<file path="src/rtl/and_reduce_pkg.sv">
// Shared constants, types and elaboration helpers for the pipelined AND-reduction tree.
package and_reduce_pkg;

   localparam int RADIX = 4;

   // Number of radix-4 levels needed to fold n bits down to a single bit.
   function automatic int clog4(input int n);
      int     levels;
      longint span;
      levels = 0;
      span   = 1;
      while (span < n) begin
         span   = span * RADIX;
         levels = levels + 1;
      end
      return levels;
   endfunction

   // Bit offset of level k inside the flattened per-level data vector.
   function automatic int level_offset(input int pad_w, input int k);
      int off;
      int w;
      off = 0;
      w   = pad_w;
      for (int j = 0; j < k; j++) begin
         off = off + w;
         w   = w / RADIX;
      end
      return off;
   endfunction

   typedef struct packed {
      logic valid;
      logic data;
   } stage_rec_t;

endpackage

</file>
<file path="src/rtl/and4_stage.sv">
// One radix-4 AND level: each group of four adjacent bits folds into one bit, registered with
// its valid flag. The whole stage holds while advance is low.
module and4_stage
   import and_reduce_pkg::*;
#(
   parameter int IN_W = 4
) (
   input  logic                  ck,
   input  logic                  rst,
   input  logic [IN_W-1:0]       data,
   input  logic                  valid,
   input  logic                  advance,
   output logic [IN_W/RADIX-1:0] data_q,
   output logic                  valid_q
);

   localparam int OUT_W = IN_W / RADIX;

   logic [OUT_W-1:0] folded;

   always_comb begin
      folded = '0;
      for (int g = 0; g < OUT_W; g++) begin
         folded[g] = &data[g*RADIX +: RADIX];
      end
   end

   always_ff @(posedge ck or posedge rst) begin
      if (rst) begin
         data_q  <= '0;
         valid_q <= 1'b0;
      end else if (advance) begin
         data_q  <= folded;
         valid_q <= valid;
      end
   end

endmodule

</file>
<file path="src/rtl/and_reduce_pipe.sv">
// Pipelined wide-AND reduction with valid/ready on both sides and a saturating zero-result counter.
// Define AND_REDUCE_PIPE_SKID_EN to add a 2-entry skid buffer that makes in_ready a registered signal.
module and_reduce_pipe
   import and_reduce_pkg::*;
#(
   parameter int WIDTH = 16,
   parameter int CNT_W = 16
) (
   input  logic             ck,
   input  logic             rst,
   input  logic [WIDTH-1:0] i,
   input  logic             in_valid,
   output logic             in_ready,
   output logic             q,
   output logic             nq,
   output logic             q_valid,
   input  logic             q_ready,
   output logic [CNT_W-1:0] zero_cnt,
   input  logic             cnt_clr
);

   localparam int L     = clog4(WIDTH);
   localparam int PAD_W = 1 << (2 * L);
   localparam int TOT_W = level_offset(PAD_W, L + 1);

   logic [PAD_W-1:0] padded;
   logic [TOT_W-1:0] lvl_data;
   logic [L:0]       lvl_valid;
   logic             advance;
   logic             deliver;
   stage_rec_t       tail;

   // Missing high bits are filled with 1s so they never pull the AND low.
   always_comb begin
      padded            = '1;
      padded[WIDTH-1:0] = i;
   end

   assign lvl_data[PAD_W-1:0] = padded;
   assign lvl_valid[0]        = in_valid;

   for (genvar k = 0; k < L; k++) begin : g_level
      localparam int IN_W    = PAD_W >> (2 * k);
      localparam int IN_OFF  = level_offset(PAD_W, k);
      localparam int OUT_OFF = level_offset(PAD_W, k + 1);

      and4_stage #(.IN_W(IN_W)) u_stage (
         .ck      (ck),
         .rst     (rst),
         .data    (lvl_data[IN_OFF +: IN_W]),
         .valid   (lvl_valid[k]),
         .advance (advance),
         .data_q  (lvl_data[OUT_OFF +: IN_W/RADIX]),
         .valid_q (lvl_valid[k+1])
      );
   end

   assign tail = {lvl_valid[L], lvl_data[TOT_W-1]};

`ifdef AND_REDUCE_PIPE_SKID_EN
   logic       skid_data [2];
   logic [1:0] skid_cnt;
   logic       push;
   logic       pop;

   // The pipeline only moves while the skid has room, so advance depends on skid state alone.
   assign advance = (skid_cnt != 2'd2);
   assign push    = advance && tail.valid;
   assign pop     = q_valid && q_ready;

   always_ff @(posedge ck or posedge rst) begin
      if (rst) begin
         skid_data[0] <= 1'b0;
         skid_data[1] <= 1'b0;
         skid_cnt     <= 2'd0;
      end else begin
         case ({push, pop})
            2'b10: begin
               skid_data[skid_cnt[0]] <= tail.data;
               skid_cnt               <= skid_cnt + 2'd1;
            end
            2'b01: begin
               skid_data[0] <= skid_data[1];
               skid_cnt     <= skid_cnt - 2'd1;
            end
            2'b11: begin
               // Push needs room and pop needs an entry, so exactly one entry is present here.
               skid_data[0] <= tail.data;
            end
            default: begin
            end
         endcase
      end
   end

   assign q_valid = (skid_cnt != 2'd0);
   assign q       = skid_data[0];
`else
   assign advance = !tail.valid || q_ready;
   assign q_valid = tail.valid;
   assign q       = tail.data;
`endif

   assign in_ready = advance;
   assign nq       = ~q;
   assign deliver  = q_valid && q_ready;

   // Clear wins over a same-cycle counted delivery; the count sticks at all-ones.
   always_ff @(posedge ck or posedge rst) begin
      if (rst) begin
         zero_cnt <= '0;
      end else if (cnt_clr) begin
         zero_cnt <= '0;
      end else if (deliver && !q && (zero_cnt != {CNT_W{1'b1}})) begin
         zero_cnt <= zero_cnt + CNT_W'(1);
      end
   end

endmodule
</file>
<file path="config.mk">
export PLATFORM = ihp-sg13g2
export DESIGN_NAME = and_reduce_pipe
export DESIGN_NICKNAME = d
export VERILOG_FILES = /design/src/rtl/and_reduce_pkg.sv /design/src/rtl/and4_stage.sv /design/src/rtl/and_reduce_pipe.sv
export SDC_FILE = /design/constraint.sdc
export NUM_CORES = 1
export LEC_CHECK = 0
export ABC_AREA = 1
export BUFFER_PORTS_ARGS = -buffer_cell sg13g2_buf_2
export CORE_MARGIN = 20
export CORE_UTILIZATION = 48
export CTS_CLUSTER_SIZE = 5
export DETAILED_ROUTE_END_ITERATION = 7
export MAX_ROUTING_LAYER = Metal4
export PLACE_DENSITY = 0.86
export SLEW_MARGIN = 20
export SYNTH_ARGS = -nofsm -noshare
export SYNTH_HDL_FRONTEND = slang
export SYNTH_HIERARCHICAL = 1
export SYNTH_SLANG_ARGS = --single-unit
</file>
<file path="constraint.sdc">
create_clock -name ck -period 1.7 [get_ports ck]
set_input_delay 0.255 -clock ck [delete_from_list [all_inputs] [get_ports ck]]
set_output_delay 0.255 -clock ck [all_outputs]
set_load 0.03 [all_outputs]
</file>
# Word-level counts from Yosys, hierarchy flattened
# Index checks and enable logic that the tools add are counted.
# op_classes
addsub,1
n_mul,0
div,0
order_cmp,0
eq_ne,1
shift,0
n_mux,2
bitwise,1
reduce_logical,12
# ops
cell,n
$mux W16,2
$reduce_and A4 Y1,5
$add A16 B1 Y16 const B,1
$ne A16 B16 Y1 const B,1
$logic_and A1 B1 Y1,3
$logic_not A1 Y1,2
$reduce_bool A2 Y1,1
$logic_or A1 B1 Y1,1
$not A1 Y1,1
# totals
reg_bits,23
latchBits,0
mem_bits_rw,0
romBits,0
input_bits,21
output_inout_bits,20
word_cells,22
n_memories,0

# Logic depth before layout (Yosys ltp)
# Gate-level depths: netlist of the first run.
# depth
depth_word,5
depth_mapped,12
ltp_nobuf,12

# Modules after synthesis
# The synthesis of the first run kept the hierarchy.
# by_module_without_submodules
module,instances,cells_per_inst,area_each_um2,seq_area_each_um2
and_reduce_pipe,1,131,1716.4,783.8
and4_stage at g_level[0].u_stage,1,36,493.5,244.9
and4_stage at g_level[1].u_stage,1,11,188.7,98.0

# Worst setup path before layout of the first run
# OpenSTA, ideal clock, no wires.
# synth_path
kind,flip-flop to flip-flop
startpoint,register zero_cnt[0]
endpoint,register zero_cnt[10]
setup_ns,0.119
t_arrival_ns,1.595
required_time_ns,1.581
slack_ns,-0.015
path_stages_with_launch,13
path_buffers,1
period_less_slack_ns,1.715
path_cell_list,dfrbpq_1 -> nand2_2 -> nor3_2 -> nand4_1 -> nor3_2 -> nand4_1 -> nor3_2 -> nand3_1 -> nand2_2 -> nand2_2 -> buf_4 -> nand2_1 -> nand2_1
# synth_between
elab_chain_cells,3
word_cells_on_any_way,6
classes_between,1 x add/sub; 1 x eq/ne; 2 x mux; 2 x reduce/logical
# synth_rtl
element,line,rtl
start: declaration,and_reduce_pipe.sv:18,"output logic [CNT_W-1:0] zero_cnt,"
start signal: assignment,and_reduce_pipe.sv:115,zero_cnt <= zero_cnt + CNT_W'(1);
$add A16 B1 Y16 or $ne A16 B16 Y1 (tied branches),"and_reduce_pipe.sv:115, and_reduce_pipe.sv:114",
$mux W16 or $logic_and A1 B1 Y1 (tied branches),and_reduce_pipe.sv:114,end else if (deliver && !q && (zero_cnt != {CNT_W{1'b1}})) begin
$mux W16 or $reduce_bool A2 Y1 (tied branches),n/a,
# Several ways; a longest one is shown, not always the timed one. The select of a mux whose other input is x is not followed.
# A chain may end at the register's enable or synchronous reset.

# Worst setup path in the final report of the first run
# layout_path
startpoint,register zero_cnt[0]
endpoint,register zero_cnt[1]
# Same word-level chain as after synthesis.

==> flow_summary_export.csv, run 1 <==
group,metric,value,unit
placed_design,dpl.hpwl,3708,microns
clocking,cts_buffers,5,
clocking,clk_pin_slew,0.04,ns
placed_design,gp_congestion,0.6312,
logic_synthesis,yosysSeqAreaShare,46.97,%
final_layout,finalNonFillerCells,247,
hold_path,min_path_cells,2,
routing,drt_wl_total,4792,microns
routing,drtIter0Drc,83,
floorplanning,row_count,17,
clocking,cts.htree.levels,2,
placed_design,postPlaceCellArea,2827,sq um
floorplanning,die_area,12250,sq um
timing,final-hold-violation-count,0,
clocking,tritoncts,"built",
timing,drv_fanout,0,
routing,avgRoutedWirePerCell,19.40,microns
grt,antenna_found_initial,0,
routing,drc_errors,0,
hold_path,hp-start,"in_valid",
final_layout,area.growth.synth_to_final,27.16,%
final_layout,ff_latch_area,1132,sq um
power_and_ir_drop,power_density,381.9,nW/um^2
clocking,cts-root-buf,"buf_4",
floorplanning,start_util,53.26,%
setup_path,r2r_cells,12,
grt,grt_use_total,7.403,%
setup_path,startpoint_type,"flip-flop",
setup_path,critPathKind,"flip-flop to flip-flop",
logic_synthesis,ys_types,21,
grt,grt_pass1_wl,7164,microns
routing,avgViaCountPerCell,5.235,
flow_run,maxCapViolCount,0,
routing,num_vias,1293,
grt,grt_pass1_vias,1228,
grt,grt_start_max_net_pins,9,
floorplanning,nWellTaps,0,
setup_path,critPathMaxFanout,8,
final_layout,layout-drive-gt1-share,27.13,%
logic_synthesis,ys_ff_latch,23,
logic_synthesis,yosysTopAreaCellShare,46.97,%
setup_path,critPathLaunch,"zero_cnt[0]",
floorplanning,io_pins,41,
final_layout,multiInputGateArea,1098,sq um
final_layout,nets,267,
hold_path,hp-class,"input pin to flip-flop",
timing,setup_violations,0,
logic_synthesis,synth_ff_type,"dfrbpq_1",
placed_design,dp_cells,227,
logic_synthesis,ys_warn_count,5,
timing,drv_slew,0,
logic_synthesis,yosysMostFrequentCell,"nand2_1",
power_and_ir_drop,p_leak,106.5,nW
clocking,clock_latency,0.19,ns
floorplanning,die_h,110.7,microns
clocking,clockBufferDepth,2,
setup_path,r2r_setup_slack,0.04,ns
clocking,clock-sinks,23,
logic_synthesis,netlist_instances,178,
setup_path,worstPathRequired,1.77,ns
routing,dr.pass1.iters,4,
timing,slew_headroom,90.26,%
floorplanning,die_w,110.7,microns
setup_path,timing.rr.end,"zero_cnt[1]",
final_layout,diodes,0,
logic_synthesis,syn-num-nets,199,
final_layout,fin_area,3050,sq um
timing,tightest_slew,0.2442,ns
timing,max_freq,600.6,MHz
timing,period_minus_slack,1.665,ns
logic_synthesis,synth_common_cells,"nand2_1 (50), inv_1 (25), dfrbpq_1 (23), nand3_1 (16), nor2_1 (16)",
logic_synthesis,synth_area_leader_cell,"dfrbpq_1",
timing,rsz0062_at_grt,"yes",
final_layout,nFillCells,231,
setup_path,cp.arrival,1.74,ns
routing,ant_nets,0,
logic_synthesis,syn_area,2399,sq um
setup_path,crit_path_end_kind,"flip-flop",
grt,overflow,0,
logic_synthesis,synthTopCellsByArea,"dfrbpq_1 (47%), nand2_1 (15%), nand3_1 (6.1%)",
setup_path,rr_startpoint,"zero_cnt[0]",
timing,clock_skew,0.005892,ns
floorplanning,core,4503,sq um
logic_synthesis,syn_area_per_cell,13.48,sq um
power_and_ir_drop,vdd_drop_max,3.145,mV
setup_path,cp-endpoint,"zero_cnt[1]",
outcome,status,"finished clean",
placed_design,port_buffers,40,
timing,period_share,97.94,%
[routing by layer]
layer | routed length [microns] | share of wire (%) | track usage [%]
Metal2 | 2736 | 57 | 13.97
Metal3 | 1995 | 42 | 8.028
Metal4 | 60 | 1.3 | 0
Metal5 | 0 | 0 | -
[area by class of cell]
class                           instances  area share, %
Sequential cell                        23          37.12
Clock buffer                            7          2.855
Timing Repair Buffer                   65          19.39
Multi-Input combinational cell        126          35.99
Inverter                               25          4.462
Clock inverter                          1         0.1785
[critical path, cell delays in order, from the launching register on]
cell      delay, ns
dfrbpq_2       0.21
nand2_2        0.07
nor3_2         0.13
nand4_1        0.17
nor3_2         0.13
nand4_1        0.17
nor3_2         0.15
nand3_1        0.15
nand2_2        0.10
nand2_2        0.06
buf_4          0.10
nand2_1        0.05
nand2_1        0.05
[through the flow]
step / power, mW / setup WS, ns / hold WS (ns) / setup TNS [ns] / utilization (%)
after global routing: 1.202 / -0.09178 / 0.2521 / -1.073 / 67.73
final: 1.165 / 0.03505 / 0.2640 / 0 / 67.73
after detailed placement: 0.9120 / 0.02850 / 0.2885 / 0 / 62.77
after CTS: 1.148 / 0.01088 / 0.2570 / 0 / 64.83
after floorplan: 0.8602 / 0.003923 / 0.2707 / 0 / -
after global placement: 0.9100 / 0.1363 / 0.2860 / 0 / 62.77
[worst min path at each step]
| stage | to | slack [ns] |
|---|---|---|
| 3_3_place_gp | g_level[0].u_stage/data_q[1] | 0.29 |
| 6_report | g_level[0].u_stage/valid_q | 0.26 |
| 2_1_floorplan | g_level[0].u_stage/data_q[1] | 0.27 |
| 4_1_cts | g_level[0].u_stage/valid_q | 0.26 |
| 3_5_place_dp | g_level[0].u_stage/data_q[1] | 0.29 |
| 5_1_grt | g_level[0].u_stage/valid_q | 0.25 |
[repair_timing]
item | 4_1_cts | 5_1_grt
setup buffers | 0 | 12
hold buffers | 0 | 0
setup endpoints to repair | 0 | 15
gates resized for setup | 0 | 8
[flip-flops by register name, indices dropped and copies added (netlist names)]
register	cells
g_level.u_stage/data_q	5
zero_cnt	16
g_level.u_stage/valid_q	2
[cell families after synthesis]
kind of cell | share of synthesized area (%)
flops | 46.97
mux | 1.589
compound gates | 1.135
simple gates | 43.04
buf+inv | 7.262
[power by group]
| group | total (mW) | internal (mW) | switching, mW |
|---|---|---|---|
| logic | 0.154 | 0.0690 | 0.0846 |
| registers | 0.772 | 0.760 | 0.0127 |
| clock network | 0.239 | 0.123 | 0.115 |
[cells in the final DEF (no fill, tap or decap), types with 7 or more instances in the layout]
| cell | count |
|---|---|
| nand2_1 | 50 |
| buf_2 | 40 |
| nor3_1 | 13 |
| inv_1 | 26 |
| buf_1 | 23 |
| nor2_1 | 16 |
| nand3_1 | 16 |
| nand2_2 | 10 |
| buf_4 | 7 |
| dfrbpq_1 | 20 |
(Power assumes the default switching activity.)
==> inputs of run 2 (changes only) <==
--- a/config.mk
+++ b/config.mk
@@ -7,12 +7,15 @@
 export LEC_CHECK = 0
 export ABC_AREA = 1
 export BUFFER_PORTS_ARGS = -buffer_cell sg13g2_buf_2
+export CELL_PAD_IN_SITES_DETAIL_PLACEMENT = 0
+export CELL_PAD_IN_SITES_GLOBAL_PLACEMENT = 1
 export CORE_MARGIN = 20
-export CORE_UTILIZATION = 48
+export CORE_UTILIZATION = 36
+export CTS_CLUSTER_DIAMETER = 100
 export CTS_CLUSTER_SIZE = 5
 export DETAILED_ROUTE_END_ITERATION = 7
 export MAX_ROUTING_LAYER = Metal4
-export PLACE_DENSITY = 0.86
+export PLACE_DENSITY = 0.85
 export SLEW_MARGIN = 20
 export SYNTH_ARGS = -nofsm -noshare
 export SYNTH_HDL_FRONTEND = slang
==> run 2 against run 1 <==
Compared with the run above:
- count of clock-buffer cells in the layout unchanged
- non-clock buffer count is 1 higher
- worst setup slack better by 0.091 ns
- clock power is 2% higher
- cell area decreased by 0.83%
- clock skew down 0.0032 ns
==> flow_summary_export.csv, run 2 (synthesis gave the netlist of run 1 again) <==
group,metric,value,unit
final_layout,finalNonFillerCells,248,
floorplanning,core,6133,sq um
floorplanning,die_h,121.6,microns
final_layout,nets,268,
clocking,cts_hold_buf,0,
power_and_ir_drop,fin_total_pwr,1.163,mW
timing,clock_skew,0.002656,ns
routing,dr.pass1.iters,4,
outcome,status,"finished clean",
grt,antenna_found_initial,0,
clocking,clock_latency,0.19,ns
grt,overflow,0,
final_layout,diodes,0,
grt,grt_use_total,6.312,%
timing,tightest_slew,0.2264,ns
routing,drtIter0Drc,54,
clocking,cts-root-buf,"buf_4",
grt,grt_pass1_vias,1205,
setup_path,r2r_cells,12,
final_layout,largest_reg_flops,16,
power_and_ir_drop,p_leak,203.7,nW
flow_run,maxCapViolCount,0,
timing,period_share,92.59,%
placed_design,dp_cells,229,
setup_path,critPathKind,"flip-flop to flip-flop",
setup_path,crit_path_end_kind,"flip-flop",
timing,slew_headroom,90.97,%
final_layout,area.growth.synth_to_final,26.10,%
floorplanning,io_pins,41,
routing,num_vias,1224,
placed_design,port_buffers,40,
timing,drv_slew,0,
floorplanning,row_count,20,
placed_design,dpl.hpwl,3726,microns
clocking,clock-sinks,23,
final_layout,layout_commonest_cell,"nand2_1",
setup_path,cp.arrival,1.66,ns
final_layout,regMostFlops,"zero_cnt",
floorplanning,die_w,121.6,microns
final_layout,layout-drive-gt1-share,27.42,%
routing,ant_nets,0,
clocking,cts_buffers,5,
clocking,clk_pin_slew,0.05,ns
floorplanning,nWellTaps,0,
clocking,cts.htree.levels,2,
timing,drv_fanout,0,
routing,avgViaCountPerCell,4.935,
final_layout,nFillCells,384,
floorplanning,start_util,39.11,%
power_and_ir_drop,vdd_drop_max,3.924,mV
timing,final-hold-violation-count,0,
floorplanning,die_area,14790,sq um
routing,avgRoutedWirePerCell,19.24,microns
timing,setup_ws,0.1259,ns
clocking,clockBufferDepth,2,
grt,grt_pass1_wl,7300,microns
final_layout,fin_util,49.32,%
clocking,tritoncts,"built",
timing,whs,0.2564,ns
timing,setup_violations,0,
setup_path,startpoint_type,"flip-flop",
hold_path,min_path_cells,2,
placed_design,gp_congestion,0.6254,
hold_path,hp-class,"input pin to flip-flop",
final_layout,top_regs,"zero_cnt (16), g_level.u_stage/data_q (5), g_level.u_stage/valid_q (2)",
timing,max_freq,635.3,MHz
setup_path,worstPathRequired,1.78,ns
routing,drc_errors,0,
setup_path,critPathMaxFanout,6,
power_and_ir_drop,power_density,384.4,nW/um^2
timing,period_minus_slack,1.574,ns
final_layout,most-common-layout-cells,"nand2_1 (50), buf_2 (43), inv_1 (26)",
routing,drt_wl_total,4771,microns
grt,grt_start_max_net_pins,9,
placed_design,dp_slack,0.05709,ns
==> run 2: changes by cell type in the layout (fill, tap and decap cells not counted) <==
cell / previous run / this run
buf_8: 2 / 0
buf_1: 23 / 24
buf_2: 40 / 43
dfrbpq_2: 3 / 4
dfrbpq_1: 20 / 19
buf_4: 7 / 6
==> run 2: per-stage QoR <==
step / TNS [ns] / area (sq um)
floorplan: 0 / 2400
CTS: 0 / 2928
finish: 0 / 3025
global placement: 0 / 2836
global route: -0.1930 / 3025
detailed placement: 0 / 2836
==> run 2: routing by layer <==
layer	vias to the layer above	global-route usage, %	wire length, microns	part of all wire (%)
Metal5	-	-	0	0
Metal4	0	0	51	1.1
Metal3	13	6.556	1870	39
Metal2	492	12.30	2849	60
Metal1	719	-	-	-
==> run 2: what timing repair did <==
action                     in CTS  in global routing
gates resized for setup         0                  7
setup buffers                   0                 11
setup endpoints to repair       0                 14
==> run 2: cell type report <==
cell class	instances	area, sq um	area share [%]
multi-input combinational	126	1098	36.29
inverter	25	136.1	4.499
sequential	23	1134	37.49
timing repair buffer	66	564.3	18.66
clock inverter	1	5.443	0.1800
clock buffer	7	87.09	2.879
==> run 2: final timing paths <==
path,slack [ns],from,end
worst max-delay path,0.13,zero_cnt[2],zero_cnt[8]
worst min-delay path,0.26,in_valid,g_level[0].u_stage/valid_q
worst max register to register,0.13,zero_cnt[2],zero_cnt[8]
worst min register to register,0.30,g_level[0].u_stage/data_q[2],g_level[0].u_stage/data_q[2]
max in group asynchronous,1.11,rst,zero_cnt[13]
min in group asynchronous,0.30,rst,zero_cnt[0]
==> run 2: worst max-delay path, stage by stage (launching register included) <==
cell and delay [ns]:
dfrbpq_2 0.21, inv_1 0.05, nor3_2 0.11, nand4_1 0.16, nor3_2 0.13, nand4_1 0.15
nor3_2 0.15, nand3_1 0.15, nand2_2 0.09, nand2_2 0.08, buf_1 0.10, nand2_1 0.04
nand2_1 0.04
==> run 2: where the power goes <==
part           switching (mW)  total, mW  internal, mW
sequential             0.0127      0.772         0.760
clock                   0.120      0.243         0.123
combinational          0.0839      0.147        0.0628
total                   0.216       1.16         0.946
==> inputs of run 3 (changes only) <==
--- a/config.mk
+++ b/config.mk
@@ -6,14 +6,14 @@
 export NUM_CORES = 1
 export LEC_CHECK = 0
 export ABC_AREA = 1
-export BUFFER_PORTS_ARGS = -buffer_cell sg13g2_buf_2
 export CELL_PAD_IN_SITES_DETAIL_PLACEMENT = 0
 export CELL_PAD_IN_SITES_GLOBAL_PLACEMENT = 1
 export CORE_MARGIN = 20
-export CORE_UTILIZATION = 36
+export CORE_UTILIZATION = 42
 export CTS_CLUSTER_DIAMETER = 100
 export CTS_CLUSTER_SIZE = 5
 export DETAILED_ROUTE_END_ITERATION = 7
+export DONT_BUFFER_PORTS = 1
 export MAX_ROUTING_LAYER = Metal4
 export PLACE_DENSITY = 0.85
 export SLEW_MARGIN = 20
==> run 3 against run 2 <==
Compared with the run above:
- cell count decreased by 15%
- routed wire length grew 4.8%
- count of clock-buffer cells in the layout stayed put
- first-iteration DRC count increased by 110%
==> flow_summary_export.csv, run 3 (synthesis gave the netlist of run 1 again) <==
group,metric,value,unit
floorplanning,row_count,19,
timing,rsz0062_at_grt,"yes",
timing,period_minus_slack,1.618,ns
final_layout,diodes,0,
hold_path,hp-class,"input pin to flip-flop",
power_and_ir_drop,power_density,413.1,nW/um^2
grt,grt_use_total,7.134,%
grt,grt_start_max_net_pins,16,
clocking,clockBufferDepth,2,
setup_path,worstPathCellList,"nand2_2 -> nor3_2 -> nand4_1 -> buf_2 -> nor3_2 -> nand4_1 -> nor3_2 -> nand3_1 -> nand2_2 -> nand2_2 -> buf_2 -> nand2_1 -> nand2_1",
setup_path,crit_path_end_kind,"flip-flop",
final_layout,top_regs,"zero_cnt (16), g_level.u_stage/data_q (5), g_level.u_stage/valid_q (2)",
clocking,clock_latency,0.19,ns
timing,clock_skew,0.006286,ns
placed_design,dpl.hpwl,3814,microns
final_layout,multiInputGateArea,1156,sq um
routing,drt_wl_total,5000,microns
routing,dr.pass1.iters,4,
timing,drv_slew,0,
setup_path,r2r_setup_slack,0.08,ns
placed_design,dp_slack,0.1247,ns
timing,whs,0.1222,ns
setup_path,cp.depth,13,
setup_path,rr_startpoint,"zero_cnt[1]",
setup_path,critPathMaxFanout,3,
flow_run,maxCapViolCount,0,
hold_path,min_path_cells,1,
routing,avgRoutedWirePerCell,23.70,microns
final_layout,ff_latch_area,1130,sq um
power_and_ir_drop,vdd_drop_max,3.309,mV
setup_path,crit_path_top_delay_cell,"dfrbpq_2",
routing,dr_wl_metal4,191,microns
grt,overflow,0,
final_layout,nFillCells,329,
power_and_ir_drop,combPwrFrac,10.7,%
setup_path,critPathKind,"flip-flop to flip-flop",
clocking,clk_pin_slew,0.04,ns
power_and_ir_drop,internal_power,930.2,uW
final_layout,largest_reg_flops,16,
final_layout,layout_commonest_cell,"nand2_1",
power_and_ir_drop,switchingPower,214.2,uW
final_layout,nets,231,
clocking,clock-sinks,23,
setup_path,worstPathRequired,1.77,ns
hold_path,hold_path_end,"zero_cnt[15]",
timing,tightest_slew,0.2651,ns
hold_path,hp-start,"cnt_clr",
setup_path,crit_buf_inv,2,
final_layout,regMostFlops,"zero_cnt",
setup_path,cp_slowest_stage_delay,0.20,ns
power_and_ir_drop,fin_total_pwr,1.145,mW
clocking,cts_buffers,5,
floorplanning,die_h,115.6,microns
floorplanning,nWellTaps,0,
timing,final-hold-violation-count,0,
setup_path,timing.rr.end,"zero_cnt[1]",
setup_path,r2r_cells,13,
floorplanning,die_area,13360,sq um
placed_design,dp_cells,196,
placed_design,gp_congestion,0.6903,
clocking,cts.htree.levels,2,
routing,dr_wl_metal3,1954,microns
setup_path,startpoint_type,"flip-flop",
power_and_ir_drop,clkPwrFrac,21.7,%
final_layout,fin_util,51.19,%
final_layout,finalNonFillerCells,211,
routing,ant_nets,0,
placed_design,port_buffers,0,
floorplanning,die_w,115.6,microns
floorplanning,start_util,44.32,%
timing,slew_headroom,89.43,%
final_layout,area.growth.synth_to_final,15.51,%
final_layout,layout-drive-gt1-share,20.85,%
timing,drv_fanout,0,
outcome,status,"finished clean",
routing,avgViaCountPerCell,5.735,
setup_path,path_delay_family,"simple AND/OR/NAND/NOR gates",
power_and_ir_drop,sw_frac_of_total,18.71,%
floorplanning,core,5412,sq um
clocking,cts-root-buf,"buf_4",
grt,antenna_found_initial,0,
power_and_ir_drop,seq_power_share,67.7,%
timing,setup_ws,0.08196,ns
routing,drtIter0Drc,112,
timing,max_freq,618.0,MHz
timing,setup_violations,0,
grt,grt_pass1_wl,7560,microns
clocking,tritoncts,"built",
grt,grt_pass1_vias,1150,
floorplanning,io_pins,41,
final_layout,most-common-layout-cells,"nand2_1 (34), inv_1 (26), nand2_2 (26)",
routing,metal2_length,2854,microns
timing,period_share,95.18,%
routing,drc_errors,0,
routing,num_vias,1210,
setup_path,cp.arrival,1.69,ns
power_and_ir_drop,p_leak,173.8,nW
run 3: cell types whose count changed in the layout (fill, tap and decap cells not counted), sizes merged:
cell	delta
buf	-37
run 3: power groups by stage:
| stage | registers (mW) | clock network (mW) | logic (mW) |
|---|---|---|---|
| floorplan | 0.792 | 0 | 0.0678 |
| global placement | 0.783 | 0 | 0.100 |
| detailed placement | 0.782 | 0 | 0.103 |
| CTS | 0.773 | 0.256 | 0.103 |
| global route | 0.775 | 0.277 | 0.134 |
| finish | 0.774 | 0.248 | 0.122 |
run 3: how the worst max path moves through the flow:
stage,endpoint,slack (ns),startpoint
5_1_grt,zero_cnt[13],-0.06,zero_cnt[1]
3_5_place_dp,zero_cnt[9],0.12,zero_cnt[0]
2_1_floorplan,zero_cnt[10],0.004,zero_cnt[1]
6_report,zero_cnt[1],0.08,zero_cnt[1]
4_1_cts,zero_cnt[13],0.06,zero_cnt[1]
3_3_place_gp,zero_cnt[14],0.16,zero_cnt[1]
run 3: layout make-up:
cell class / instances / share of cell area (%)
timing repair buffer: 29 / 9.234
clock inverter: 1 / 0.1965
clock buffer: 7 / 3.143
inverter: 25 / 4.912
multi-input combinational: 126 / 41.72
sequential: 23 / 40.80
run 3: repair_timing:
action,in CTS,in global routing
setup buffers,0,7
hold buffers,0,0
hold endpoints to repair,0,0
setup endpoints to repair,0,15
resized for setup,0,26
run 3: metrics by stage:
step / instance area (sq um) / TNS, ns
finish: 2771 / 0
detailed placement: 2524 / 0
floorplan: 2400 / 0
global route: 2771 / -0.6536
CTS: 2616 / 0
global placement: 2524 / 0
run 3: metal layers:
layer	global-route usage, %	vias up	share of wire (%)
Metal5	-	-	0
Metal4	0	0	3.8
Metal3	7.454	31	39
Metal2	13.84	535	57
Metal1	-	644	-
